--- src/rtl/arq_tx_ctrl.sv ---
// Sender-side ARQ controller: frames FIFO words onto the TX link and keeps a one-frame
// replay buffer that is retransmitted on NACK or ACK timeout, up to MAX_RETRY times.
module arq_tx_ctrl #(
  parameter int unsigned DATA_W      = 8,
  parameter int unsigned FRAME_LEN   = 16,
  parameter int unsigned ACK_TIMEOUT = 256,
  parameter int unsigned MAX_RETRY   = 3
) (
  input  logic              i_clk,
  input  logic              i_rst_n,
  input  logic [DATA_W-1:0] i_fifo_tdata,
  input  logic              i_fifo_tvalid,
  output logic              o_fifo_tready,
  output logic [DATA_W-1:0] o_otn_tx_data,
  output logic              o_otn_tx_valid,
  output logic              o_otn_tx_sof,
  output logic              o_otn_tx_eof,
  input  logic              i_otn_tx_ack,
  input  logic              i_otn_tx_nack,
  input  logic              i_arq_en,
  output logic              o_retrans_req,
  output logic              o_frame_fail,
  output logic [15:0]       o_frame_cnt,
  output logic              o_busy
);

  localparam int unsigned CW = (FRAME_LEN > 1) ? $clog2(FRAME_LEN) : 1;
  localparam int unsigned TW = (ACK_TIMEOUT > 1) ? $clog2(ACK_TIMEOUT) : 1;
  localparam int unsigned RW = (MAX_RETRY > 0) ? $clog2(MAX_RETRY + 1) : 1;
  localparam logic [CW-1:0] CNT_LAST  = CW'(FRAME_LEN - 1);
  localparam logic [TW-1:0] TMR_LAST  = TW'(ACK_TIMEOUT - 1);
  localparam logic [RW-1:0] RETRY_MAX = RW'(MAX_RETRY);

  typedef enum logic [1:0] {S_IDLE, S_SEND, S_WAIT_ACK, S_RESEND} state_e;

  state_e              state_q, state_d;
  logic [DATA_W-1:0]   buf_q [FRAME_LEN];
  logic [CW-1:0]       wcnt_q, rcnt_q;
  logic [TW-1:0]       timer_q;
  logic [RW-1:0]       retry_q;
  logic                arq_mode_q;
  logic                tready_q, valid_q, sof_q, eof_q, retrans_q, fail_q, busy_q;
  logic [DATA_W-1:0]   data_q;
  logic [15:0]         frame_cnt_q;
  logic                beat, last_beat, ack_hit, retry_ev, give_up;

  always_comb begin
    beat      = (state_q == S_SEND) && i_fifo_tvalid && tready_q;
    last_beat = beat && (wcnt_q == CNT_LAST);
    ack_hit   = (state_q == S_WAIT_ACK) && i_otn_tx_ack;
    // ACK has priority over a NACK or timeout arriving in the same cycle
    retry_ev  = (state_q == S_WAIT_ACK) && !i_otn_tx_ack &&
                (i_otn_tx_nack || (timer_q == TMR_LAST));
    give_up   = retry_ev && (retry_q == RETRY_MAX);
    state_d   = state_q;
    case (state_q)
      S_IDLE:     if (i_fifo_tvalid) state_d = S_SEND;
      S_SEND:     if (last_beat) state_d = arq_mode_q ? S_WAIT_ACK : S_IDLE;
      S_WAIT_ACK: begin
        if (ack_hit)       state_d = S_IDLE;
        else if (retry_ev) state_d = give_up ? S_IDLE : S_RESEND;
      end
      S_RESEND:   if (rcnt_q == CNT_LAST) state_d = S_WAIT_ACK;
      default:    state_d = S_IDLE;
    endcase
  end

  // Replay storage carries no reset; it is always rewritten before it is read.
  always_ff @(posedge i_clk) begin
    if (beat) buf_q[wcnt_q] <= i_fifo_tdata;
  end

  always_ff @(posedge i_clk or negedge i_rst_n) begin
    if (!i_rst_n) begin
      state_q     <= S_IDLE;
      wcnt_q      <= '0;
      rcnt_q      <= '0;
      timer_q     <= '0;
      retry_q     <= '0;
      arq_mode_q  <= 1'b0;
      tready_q    <= 1'b0;
      data_q      <= '0;
      valid_q     <= 1'b0;
      sof_q       <= 1'b0;
      eof_q       <= 1'b0;
      retrans_q   <= 1'b0;
      fail_q      <= 1'b0;
      frame_cnt_q <= '0;
      busy_q      <= 1'b0;
    end else begin
      state_q   <= state_d;
      busy_q    <= (state_d != S_IDLE);
      tready_q  <= (state_d == S_SEND);
      valid_q   <= 1'b0;
      sof_q     <= 1'b0;
      eof_q     <= 1'b0;
      retrans_q <= 1'b0;
      fail_q    <= 1'b0;
      case (state_q)
        S_IDLE: begin
          wcnt_q <= '0;
          if (i_fifo_tvalid) arq_mode_q <= i_arq_en;
        end
        S_SEND: begin
          if (beat) begin
            data_q  <= i_fifo_tdata;
            valid_q <= 1'b1;
            sof_q   <= (wcnt_q == '0);
            eof_q   <= (wcnt_q == CNT_LAST);
            wcnt_q  <= wcnt_q + CW'(1);
          end
          if (last_beat) begin
            timer_q <= '0;
            retry_q <= '0;
            if (!arq_mode_q) frame_cnt_q <= frame_cnt_q + 16'd1;
          end
        end
        S_WAIT_ACK: begin
          timer_q <= timer_q + TW'(1);
          if (ack_hit) begin
            frame_cnt_q <= frame_cnt_q + 16'd1;
          end else if (retry_ev) begin
            if (give_up) begin
              fail_q <= 1'b1;
            end else begin
              retry_q   <= retry_q + RW'(1);
              retrans_q <= 1'b1;
              rcnt_q    <= '0;
            end
          end
        end
        S_RESEND: begin
          // The output register doubles as the synchronous read port of the buffer
          data_q  <= buf_q[rcnt_q];
          valid_q <= 1'b1;
          sof_q   <= (rcnt_q == '0);
          eof_q   <= (rcnt_q == CNT_LAST);
          rcnt_q  <= rcnt_q + CW'(1);
          if (rcnt_q == CNT_LAST) timer_q <= '0;
        end
        default: ;
      endcase
    end
  end

  assign o_fifo_tready  = tready_q;
  assign o_otn_tx_data  = data_q;
  assign o_otn_tx_valid = valid_q;
  assign o_otn_tx_sof   = sof_q;
  assign o_otn_tx_eof   = eof_q;
  assign o_retrans_req  = retrans_q;
  assign o_frame_fail   = fail_q;
  assign o_frame_cnt    = frame_cnt_q;
  assign o_busy         = busy_q;

endmodule
--- config.mk ---
export PLATFORM = ihp-sg13g2
export DESIGN_NAME = arq_tx_ctrl
export DESIGN_NICKNAME = d
export VERILOG_FILES = /design/src/rtl/arq_tx_ctrl.sv
export SDC_FILE = /design/constraint.sdc
export NUM_CORES = 1
export LEC_CHECK = 0
export BUFFER_PORTS_ARGS = -buffer_cell sg13g2_buf_1
export CAP_MARGIN = 10
export CORE_MARGIN = 20
export CORE_UTILIZATION = 54
export DETAILED_ROUTE_END_ITERATION = 12
export PLACE_DENSITY_LB_ADDON = 0.08
export RECOVER_POWER = 50
export SETUP_SLACK_MARGIN = 0.02
export SLEW_MARGIN = 20
export SYNTH_ARGS = -nofsm -noshare
export SYNTH_HDL_FRONTEND = slang
export SYNTH_SLANG_ARGS = --single-unit
--- constraint.sdc ---
create_clock -name i_clk -period 1.3 [get_ports i_clk]
set_input_delay 0.065 -clock i_clk [delete_from_list [all_inputs] [get_ports i_clk]]
set_output_delay 0.065 -clock i_clk [all_outputs]
set_load 0.03 [all_outputs]
# Word level (Yosys, flattened, before mapping)
# Memory sizes are Yosys's and may differ from the RTL's.
# Cells that the tools add are included.
# op_classes
n_addsub	5
n_eq_ne	16
mux	43
n_reduce_logical	25
# op_table
op	count
16-bit 2-to-1 mux	3
16-bit case mux with 2 select lines	1
8-bit 2-to-1 mux	3
8-bit case mux with 3 select lines	1
2-bit 2-to-1 mux	11
16-bit by 1-bit adder with 16-bit output, second input constant	1
4-bit 2-to-1 mux	4
2-bit inequality test, second input constant	8
4-bit case mux with 2 select lines	2
8-bit case mux with 2 select lines	1
1-bit 2-to-1 mux	12
2-bit nonzero test	5
4-bit by 1-bit adder with 4-bit output, second input constant	2
8-bit by 1-bit adder with 8-bit output, second input constant	1
4-bit equality test, second input constant	2
8-bit equality test, second input constant	1
4-bit zero test	2
2-bit case mux with 4 select lines	1
4-bit AND reduction	2
1-bit logical AND	7
2-bit equality test, second input constant	3
1-bit case mux with 2 select lines	3
2-bit AND reduction	3
5-bit AND reduction	1
other kinds (8)	9
# totals
regBits	52
ram_bits	128
inputBits	14
out_inout_bits	31
elab_cells	105
n_memories	1
# memory_table
memory	depth	word_bits	rd	rd_ports_with_merged_regs	write_ports	line_no	rtl
buf_q	16	8	1	0	1	37	logic [DATA_W-1:0] buf_q [FRAME_LEN];

# Longest topological paths before layout
# Gate-level depths: netlist of run 1.
# logic_depth
depth_word	9
mapped_depth	9
ltp_nobuf	5

# Worst setup path before layout of run 1
# OpenSTA, ideal clock, no wires.
# synth_path
kind	register to register
startpoint	register tready_q, in the netlist o_fifo_tready
endpoint	register frame_cnt_q[11], in the netlist o_frame_cnt[11]
setup_ns	0.126
arrival_time_ns	1.123
t_required_ns	1.174
setup_slack_ns	0.050
path_stages_with_launch	8
path_buffers	2
period_less_slack_ns	1.250
path_cell_list	dfrbpq_1 -> nand3_1 -> or3_1 -> a221oi_1 -> buf_2 -> buf_8 -> nand4_1 -> xnor2_1
# synth_between
elab_chain_cells	4
# synth_lines
item	line_no	rtl
start, declared	42	logic tready_q, valid_q, sof_q, eof_q, retrans_q, fail_q, busy_q;
start signal, assigned	93	tready_q <= (state_d == S_SEND);
1-bit logical AND	48	beat = (state_q == S_SEND) && i_fifo_tvalid && tready_q;
1-bit logical AND	49	last_beat = beat && (wcnt_q == CNT_LAST);
2-bit inequality test (no source line)	-	
4-bit AND reduction (no source line)	-	
end signal, assigned	115	if (!arq_mode_q) frame_cnt_q <= frame_cnt_q + 16'd1;
end signal, assigned	121	frame_cnt_q <= frame_cnt_q + 16'd1;
end, declared	44	logic [15:0] frame_cnt_q;
# No other way between the ends.
# A chain may end at the register's enable or synchronous reset.

# Worst setup path after layout of run 1
# layout_path
startpoint	register wcnt_q[3]
endpoint	register frame_cnt_q[11], in the netlist o_frame_cnt[11]
# layout_between
elab_chain_cells	4
# layout_lines
item	line_no	rtl
start, declared	38	logic [CW-1:0] wcnt_q, rcnt_q;
start signal, assigned	110	wcnt_q <= wcnt_q + CW'(1);
4-bit equality test	49	
1-bit logical AND	49	
2-bit inequality test (no source line)	-	
4-bit AND reduction (no source line)	-	
# No other way between the ends.

==> results of run 1 <==
## synthesized netlist by cell type, types with 3 or more instances
master    number
dfrbpq_1     180
mux2_1       133
o21ai_1       50
buf_1         34
mux4_1        32
nor2_1        32
buf_2         28
nand2_1       19
nand2b_1      19
nand3_1       16
xnor2_1       16
a21oi_1       12
and2_1        12
inv_1         12
nand4_1        9
a221oi_1       8
nor2b_1        8
a21o_1         7
nor3_1         7
and4_1         6
buf_8          4
a22oi_1        3
buf_4          3
nand3b_1       3
## per-stage QoR
step	cells	total power [uW]	instance area, um^2	util, %	TNS, ns
2_1_floorplan	791	14880	16410	-	0
3_3_place_gp	872	16060	17130	60.95	-0.06546
3_5_place_dp	872	16220	17130	60.95	-0.1768
4_1_cts	944	21720	18850	67.08	-0.06680
5_1_grt	959	22660	19240	68.45	-1.421
6_report	959	21820	19240	68.45	-0.07862
## worst max-delay path: cells and delay by family, from the launching register on
kind	cells	cell delay (ns)
compound gates	1	0.21
xor+xnor	1	0.11
buf+inv	2	0.24
flops	1	0.18
simple gates	3	0.49
## layer usage
metal   GRT usage, %  vias to the layer above
Metal2         20.70                     2668
Metal4             0                        0
Metal3         13.87                       68
Metal1             -                     2995
Metal5             0                        -
## cells by family (layout without fill, tap and decap cells)
| logic type | count (synthesis) | count (layout) | share of synthesized area, % |
|---|---|---|---|
| flip-flops | 180 | 180 | 56.92 |
| AND/OR/NAND/NOR | 140 | 140 | 8.291 |
| buffers and inverters | 81 | 249 | 4.544 |
| AO/OA/AOI/OAI | 80 | 80 | 5.164 |
| other | 1 | 128 | 0.04684 |
| XOR/XNOR | 17 | 17 | 1.593 |
| multiplexers | 165 | 165 | 23.45 |
## what timing repair did
item,4_1_cts,5_1_grt
setup endpoints to repair,7,147
setup buffers,3,15
pin swaps,4,17
hold buffers,8,1
endpoints found under the hold margin,15,1
gates resized for setup,0,51
## sequential cells by signal, summed over array words and instances (netlist names)
register        cells
buf_q             128
o_otn_tx_eof        1
o_otn_tx_valid      1
retry_q             2
o_otn_tx_sof        1
o_retrans_req       1
arq_mode_q          1
o_otn_tx_data       8
o_frame_cnt        16
o_frame_fail        1
o_fifo_tready       1
rcnt_q              4
wcnt_q              4
timer_q             8
o_busy              1
state_q             2
## cell usage in the layout (no fill, tap or decap), drive strengths merged, types with 16 or more instances in the layout
cell    instances
nand3          16
mux4           32
inv            24
mux2          133
xnor2          16
nand2          19
o21ai          50
nor2           32
buf           216
dfrbpq        180
nand2b         19
tiehi         128
## area by class of cell
cell class / instances / share of cell area (%)
tie: 128 / 4.829
clock inverter: 12 / 0.3396
timing repair buffer: 176 / 9.508
multi-input combinational: 402 / 31.30
clock buffer: 49 / 7.819
inverter: 12 / 0.3396
sequential: 180 / 45.87
## worst paths after layout
| check | start | depth (start not counted) | endpoint |
|---|---|---|---|
| setup / recovery | wcnt_q[3] | 7 | o_frame_cnt[11] |
| hold / removal | i_fifo_tdata[7] | 5 | o_otn_tx_data[7] |
| setup reg to reg | wcnt_q[3] | 7 | o_frame_cnt[11] |
| hold reg to reg | o_frame_cnt[15] | 1 | o_frame_cnt[15] |
| max in group asynchronous | i_rst_n | 4 | wcnt_q[1] |
| min in group asynchronous | i_rst_n | 2 | o_frame_cnt[0] |
## power groups by stage
stage | clock [uW] | combinational (uW) | sequential [uW]
3_3_place_gp | 0 | 4600 | 11500
4_1_cts | 5500 | 4740 | 11500
6_report | 5440 | 4890 | 11500
2_1_floorplan | 0 | 3560 | 11300
3_5_place_dp | 0 | 4680 | 11500
5_1_grt | 5760 | 5240 | 11700
==> results.json, run 1 <==
{
  "wl_metal2_um": 14880,
  "route.vias.total": 5731,
  "drt_iter0_markers": 294,
  "clockRootBuffer": "buf_8",
  "netlist_area_mm2": 0.01549,
  "layout_setup_ws_ns": -0.03324,
  "p_int_uw": 17130,
  "grt_pass1_wl_um": 42800,
  "synthFlopType": "dfrbpq_1",
  "rrSetupSlack_ns": -0.03,
  "tapCellCount": 0,
  "grt_pass1_vias": 6041,
  "critPathSlowestCell": "a221oi_1",
  "crit_top_cell": "nand4_1",
  "grt_remaining_overflow": 0,
  "dieWidth_um": 209.4,
  "cts-buffers-inserted": 49,
  "critPathMaxFanout": 7,
  "dr.pass1.iters": 4,
  "wl_metal4_um": 270,
  "swShare_pct": 21.47,
  "worstSetupPathType": "flip-flop to flip-flop",
  "critPathRequiredTime_ns": 1.57,
  "grt_max_degree": 17,
  "drv_slew": 0,
  "max_freq_mhz": 750.1,
  "violations": "fanout limit, setup timing",
  "syn_inst": 664,
  "routed.top_layer": "Metal4",
  "clock_latency_ns": 0.38,
  "rsz0062_at_grt": "true",
  "viasPerCell": 5.976,
  "place_congestion": 0.5265,
  "start_kind": "flip-flop",
  "cp_data_arrival_time_ns": 1.60,
  "fp.coreArea_mm2": 0.02810,
  "worst_pin_slew_ns": 0.2559,
  "ys_ff_latch": 180,
  "die_area_mm2": 0.04384,
  "synth_top_area_share_pct": 56.92,
  "synth.area.top_cells": "dfrbpq_1 (57%), mux2_1 (16%), mux4_1 (7.9%), o21ai_1 (2.9%), buf_2 (1.6%)",
  "clockBufferDepth": 3,
  "drv_fanout": 1,
  "io_buffer_count": 44,
  "combPwrFrac_pct": 22.4,
  "final.min_clock_period_ns": 1.333,
  "synth.distinct_cells": 31,
  "die_h_um": 209.4,
  "clkTransAtPathRegs_ns": 0.03,
  "clock_sink_count": 180,
  "multi_input_area_mm2": 0.006020,
  "status": "finished with violations",
  "fillers": 1214,
  "period_share_pct": 102.6,
  "maxCapViolations": 0,
  "layout-drive-gt1-share_pct": 12.10,
  "seq_area_mm2": 0.008823,
  "dp_slack_ns": -0.04348,
  "yosysWarnings": 1,
  "relSlewSlack_pct": 89.80,
  "num_rows": 44,
  "p_switching_uw": 4684,
  "finalHoldViolCount": 0,
  "whs_ns": 0.05689,
  "antenna_left": 0,
  "crit_path_max_incr_delay_ns": 0.21,
  "synth_top_area_cell": "dfrbpq_1",
  "finalClockSkew_ns": 0.01703,
  "ir_drop_mv": 13.41,
  "start_util_pct": 55.13,
  "routed-wl-metal3_um": 12790,
  "track_usage_pct": 8.456,
  "seq_area_frac_synth_pct": 56.92,
  "diodes": 0,
  "path_cells": "nand4_1 > or3_1 > a221oi_1 > buf_4 > buf_8 > nand4_1 > xnor2_1",
  "clock_power_share_pct": 24.9,
  "h-tree-depth": 5,
  "endpoint_kind": "flip-flop",
  "hpwlAfterDp_um": 20070,
  "hp-class": "input port to flip-flop",
  "areaGrowthSynthToFinish_pct": 24.16,
  "power.density_mw_per_mm2": 1134,
  "cts_tree": "built",
  "p_leak_uw": 0.7087,
  "grt_antenna_before_repair": 0,
  "wl_per_cell_um": 29.13,
  "drc_errors": 0,
  "routed_wl_um": 27940,
  "setup_viol": 4,
  "share_seq_of_total_power_pct": 52.6,
  "syn_avg_cell_area_um2": 23.33,
  "io_pins": 45,
  "fin_nets": 963
}
Power figures use the tool's default switching activity.
==> inputs of run 2 (changes only) <==
Settings changed: SETUP_SLACK_MARGIN 0.02 to default.
==> run 2 against run 1 <==
The run still ends with fanout limit, setup timing unresolved. Die area unchanged. Wire length fell by 0.41%. Fmax about the same. Worst hold slack worse by 0.0013 ns. Clock-buffer cell count did not move. Global-route usage did not move. Critical path depth is the same. Largest cell class unchanged. Critical endpoint unchanged. Sequential cell count did not move.
==> results.json, run 2 (synthesized netlist as in run 1, its figures left out) <==
{
  "combPwrFrac_pct": 22.2,
  "dr.pass1.iters": 4,
  "drc_errors": 0,
  "start_kind": "flip-flop",
  "start_util_pct": 55.13,
  "place_congestion": 0.5265,
  "cp_data_arrival_time_ns": 1.60,
  "grt_pass1_vias": 6041,
  "r2r-start": "wcnt_q[3]",
  "layout_setup_ws_ns": -0.03208,
  "final.min_clock_period_ns": 1.332,
  "period_share_pct": 102.5,
  "min_to": "o_otn_tx_data[7]",
  "clockRootBuffer": "buf_8",
  "grt_antenna_before_repair": 0,
  "status": "finished with violations",
  "hp-start": "i_fifo_tdata[7]",
  "finalHoldViolCount": 0,
  "antenna_left": 0,
  "r2r_end": "o_frame_cnt[11]",
  "die_h_um": 209.4,
  "hpwlAfterDp_um": 20070,
  "largest_register_ffs": 128,
  "cts_tree": "built",
  "clockBufferDepth": 3,
  "swShare_pct": 21.43,
  "clkTransAtPathRegs_ns": 0.03,
  "hold_depth": 5,
  "violations": "fanout limit, setup timing",
  "max_freq_mhz": 750.7,
  "dp.cells": 872,
  "fp.coreArea_mm2": 0.02810,
  "clock_sink_count": 180,
  "drv_fanout": 1,
  "share_seq_of_total_power_pct": 52.8,
  "drv_slew": 0,
  "io_buffer_count": 44,
  "tapCellCount": 0,
  "num_rows": 44,
  "diodes": 0,
  "path_cells": "nand4_1 > or3_1 > a221oi_1 > buf_4 > buf_8 > nand4_1 > xnor2_1",
  "timing.setup.tns_ns": -0.07108,
  "ir_drop_mv": 11.43,
  "p_leak_uw": 0.7132,
  "crit_top_cell": "nand4_1",
  "critPathRequiredTime_ns": 1.57,
  "critPathSlowestCell": "a221oi_1",
  "p_switching_uw": 4663,
  "p_int_uw": 17100,
  "total_power_uw": 21760,
  "cts-buffers-inserted": 49,
  "clock_latency_ns": 0.38,
  "wl_per_cell_um": 29.13,
  "layout_common_cells": "dfrbpq_1 (177), mux2_1 (133), tiehi (128), buf_1 (119), o21ai_1 (50)",
  "grt_remaining_overflow": 0,
  "crit_path_max_incr_delay_ns": 0.21,
  "power.density_mw_per_mm2": 1138,
  "track_usage_pct": 8.456,
  "drt_iter0_markers": 291,
  "final_common_cell": "dfrbpq_1",
  "final_cells": 955,
  "h-tree-depth": 5,
  "rsz0062_at_grt": "true",
  "maxCapViolations": 0,
  "critPathMaxFanout": 7,
  "route.vias.total": 5747,
  "fin_nets": 959,
  "worstSetupPathType": "flip-flop to flip-flop",
  "grt_max_degree": 17,
  "areaGrowthSynthToFinish_pct": 23.45,
  "clock_power_share_pct": 25.0,
  "r2r_cells": 7,
  "crit_start": "wcnt_q[3]",
  "rrSetupSlack_ns": -0.03,
  "seq_area_mm2": 0.008823,
  "dieWidth_um": 209.4,
  "critPathBufInv": 2,
  "routed_wl_um": 27820,
  "multi_input_area_mm2": 0.006015,
  "worst_pin_slew_ns": 0.2491,
  "largest_register": "buf_q",
  "viasPerCell": 6.018,
  "dp_slack_ns": -0.04348,
  "endpoint_kind": "flip-flop",
  "grt_pass1_wl_um": 42800,
  "setup_viol": 4,
  "layout-drive-gt1-share_pct": 11.62,
  "die_area_mm2": 0.04384,
  "cp_top_family": "simple AND/OR/NAND/NOR gates",
  "io_pins": 45,
  "fillers": 1220,
  "finalClockSkew_ns": 0.01747,
  "relSlewSlack_pct": 90.06,
  "hp-class": "input port to flip-flop"
}
==> run 2: worst max-delay path by stage <==
stage	to	slack, ns	cells after the start
2_1_floorplan	o_frame_cnt[11]	0.05	7
3_3_place_gp	o_frame_cnt[12]	-0.02	7
3_5_place_dp	o_frame_cnt[12]	-0.04	7
4_1_cts	o_frame_cnt[12]	-0.03	7
5_1_grt	o_frame_cnt[11]	-0.1	7
6_report	o_frame_cnt[11]	-0.03	7
==> run 2: area by class of cell <==
type,instances,area share [%]
clock buffer,49,7.865
clock inverter,12,0.3415
inverter,12,0.3415
multi-input combinational,402,31.45
sequential,180,46.13
tie,128,4.857
timing repair buffer,172,9.012
==> run 2: power groups by stage <==
stage                     Sequential [uW]  Clock [uW]  Combinational [uW]
final                               11500        5440                4840
after global routing                11700        5760                5190
after CTS                           11500        5500                4740
after detailed placement            11500           0                4680
after global placement              11500           0                4600
after floorplan                     11300           0                3560
==> run 2: stage by stage <==
step / util (%) / cell area [um^2] / hold WS [ns]
floorplan: - / 16410 / 0.1620
global placement: 60.95 / 17130 / 0.2615
detailed placement: 60.95 / 17130 / 0.2627
CTS: 67.08 / 18850 / 0.03394
global route: 68.06 / 19130 / 0.07994
finish: 68.06 / 19130 / 0.05559
==> run 2: repair_timing <==
| action | CTS | global route |
|---|---|---|
| gates resized for setup | 0 | 41 |
| setup buffers | 3 | 11 |
| pin swaps | 3 | 14 |
| endpoints found under the hold margin | 15 | 1 |
| endpoints found under the setup margin | 6 | 141 |
| hold buffers | 8 | 1 |
==> run 2: per-layer routing <==
| metal | wire (um) | up-vias | global-route usage (%) |
|---|---|---|---|
| Metal5 | 0 | - | 0 |
| Metal4 | 388 | 0 | 0 |
| Metal3 | 12710 | 77 | 13.87 |
| Metal2 | 14730 | 2685 | 20.70 |
| Metal1 | - | 2985 | - |
==> run 2: worst min-delay path: stages <==
cell	delay, ns
buf_1	0.10
nor2_1	0.08
o21ai_1	0.06
o21ai_1	0.04
a221oi_1	0.04
==> inputs of run 3 (changes only) <==
Settings changed: CORE_ASPECT_RATIO from default to 1.25.
==> run 3 against run 2 <==
The flow finishes with violations (fanout limit). Via count shrank 1.3%. Highest routed layer unchanged. Clock skew is 0.010 ns lower. Core utilization shrank 0.33 points. Wire length shrank 1.1%. First-iteration DRC count decreased by 20%. Worst hold slack got worse by 0.037 ns. Sequential share of layout area up 0.36 points. Clock-buffer cell count did not move. Total power decreased by 0.15%. Worst setup slack improved by 0.061 ns. Critical path depth rose by 1.
==> results.json, run 3 (synthesized netlist as in run 1, its figures left out) <==
{
  "cp_data_arrival_time_ns": 1.52,
  "place_congestion": 0.4917,
  "fillers": 1231,
  "crit_start": "wcnt_q[1]",
  "grt_max_degree": 17,
  "endpoint_kind": "flip-flop",
  "die_h_um": 229.4,
  "drc_errors": 0,
  "p_int_uw": 17080,
  "layout-drive-gt1-share_pct": 10.72,
  "grt_antenna_before_repair": 0,
  "clock_sink_count": 180,
  "layout_setup_ws_ns": 0.02924,
  "crit_end": "o_frame_cnt[14]",
  "critPathMaxFanout": 8,
  "p_leak_uw": 0.7108,
  "critPathRequiredTime_ns": 1.55,
  "clockRootBuffer": "buf_8",
  "status": "finished with violations",
  "diodes": 0,
  "p_switching_uw": 4646,
  "fp.coreArea_mm2": 0.02801,
  "route.vias.total": 5672,
  "layout.core_utilization_pct": 67.73,
  "r2r_end": "o_frame_cnt[14]",
  "clockBufferDepth": 3,
  "h-tree-depth": 5,
  "areaGrowthSynthToFinish_pct": 22.43,
  "grt_pass1_wl_um": 42760,
  "grt_pass1_vias": 6079,
  "hpwlAfterDp_um": 19780,
  "largest_register": "buf_q",
  "finalHoldViolCount": 0,
  "io_buffer_count": 44,
  "viasPerCell": 6.021,
  "wl_per_cell_um": 29.22,
  "swShare_pct": 21.38,
  "worst_pin_slew_ns": 0.2280,
  "die_area_mm2": 0.04393,
  "layout_common_cells": "dfrbpq_1 (179), mux2_1 (133), tiehi (128), buf_1 (110), o21ai_1 (50)",
  "dieWidth_um": 191.5,
  "start_util_pct": 55.32,
  "num_rows": 49,
  "rrSetupSlack_ns": 0.03,
  "cts_tree": "built",
  "rsz0062_at_grt": "true",
  "io_pins": 45,
  "max_freq_mhz": 786.9,
  "final_common_cell": "dfrbpq_1",
  "antenna_left": 0,
  "worstSetupPathType": "flip-flop to flip-flop",
  "setup_viol": 0,
  "largest_register_ffs": 128,
  "final.min_clock_period_ns": 1.271,
  "total_power_uw": 21730,
  "power.density_mw_per_mm2": 1146,
  "relSlewSlack_pct": 90.91,
  "maxCapViolations": 0,
  "clkTransAtPathRegs_ns": 0.03,
  "combPwrFrac_pct": 22.3,
  "track_usage_pct": 8.579,
  "drt_iter0_markers": 232,
  "fin_nets": 946,
  "routed_wl_um": 27520,
  "violations": "fanout limit",
  "finalClockSkew_ns": 0.007414,
  "clock_latency_ns": 0.37,
  "dp_slack_ns": -0.01737,
  "share_seq_of_total_power_pct": 52.7,
  "r2r_cells": 8,
  "clock_power_share_pct": 25.0,
  "hp-class": "input port to async pin",
  "cts-buffers-inserted": 49,
  "ir_drop_mv": 12.63,
  "period_share_pct": 97.75,
  "tapCellCount": 0,
  "drv_slew": 0,
  "dr.pass1.iters": 4,
  "grt_remaining_overflow": 0,
  "start_kind": "flip-flop",
  "r2r-start": "wcnt_q[1]",
  "drv_fanout": 1
}
## run 3: changes by cell type in the layout (fill, tap and decap cells not counted), moves of 2 or more
cell | previous run | this run
dfrbpq_1 | 177 | 179
nand2_2 | 3 | 1
dfrbpq_2 | 3 | 1
nor2_2 | 6 | 3
buf_4 | 15 | 11
nor2_1 | 26 | 29
nand2_1 | 16 | 18
buf_1 | 119 | 110
## run 3: metal layers
layer | share of wire (%) | vias to the layer above | track usage, % | wire length (um)
Metal5 | 0 | - | 0 | 0
Metal4 | 2.9 | 0 | 0 | 801
Metal3 | 43 | 108 | 12.99 | 11850
Metal2 | 54 | 2597 | 22.43 | 14880
Metal1 | - | 2967 | - | -
## run 3: worst min-delay path by stage
stage                     startpoint          to  slack (ns)
after CTS                    i_rst_n  timer_q[6]       0.007
after floorplan              i_rst_n  arq_mode_q        0.16
after detailed placement    i_arq_en  arq_mode_q        0.26
after global routing         i_rst_n  timer_q[6]        0.01
after global placement      i_arq_en  arq_mode_q        0.26
final                        i_rst_n  timer_q[6]        0.02
## run 3: cell type report
class                   count  area (um^2)  share of cell area (%)
clock buffers              49         1504                   7.930
clock inverters            12        65.32                  0.3444
tie cells                 128        929.0                   4.898
repair buffers            159         1593                   8.399
flip-flops and latches    180         8820                   46.50
multi-input cells         402         5989                   31.58
inverters                  12        67.13                  0.3539
## run 3: critical path, cell delays in order (launching register included)
cell and delay [ns]:
dfrbpq_1 0.18, nand4_1 0.13, or3_1 0.19, a221oi_1 0.15, buf_2 0.14, buf_8 0.09
buf_1 0.07, nand3_1 0.09, xnor2_1 0.10
## run 3: stage by stage
stage	hold WS [ns]	setup TNS (ns)	instances	area (um^2)
floorplan	0.1620	0	791	16410
global placement	0.2606	0	861	17140
global route	0.01384	-0.5381	942	18970
finish	0.01878	0	942	18970
CTS	0.007038	0	933	18870
detailed placement	0.2605	-0.1107	861	17140
## run 3: power by group through the flow
stage / Combinational [uW] / Clock, uW / Sequential, uW
after floorplan: 3560 / 0 / 11300
after global routing: 5220 / 5730 / 11600
after detailed placement: 4750 / 0 / 11500
after global placement: 4640 / 0 / 11500
after CTS: 4810 / 5480 / 11500
final: 4850 / 5420 / 11500
## run 3: what timing repair did
item / in CTS / in global routing
hold buffers: 8 / 0
setup buffers: 3 / 10
endpoints found under the hold margin: 11 / 0
pin swaps: 0 / 10
gates resized for setup: 0 / 13
endpoints found under the setup margin: 19 / 108
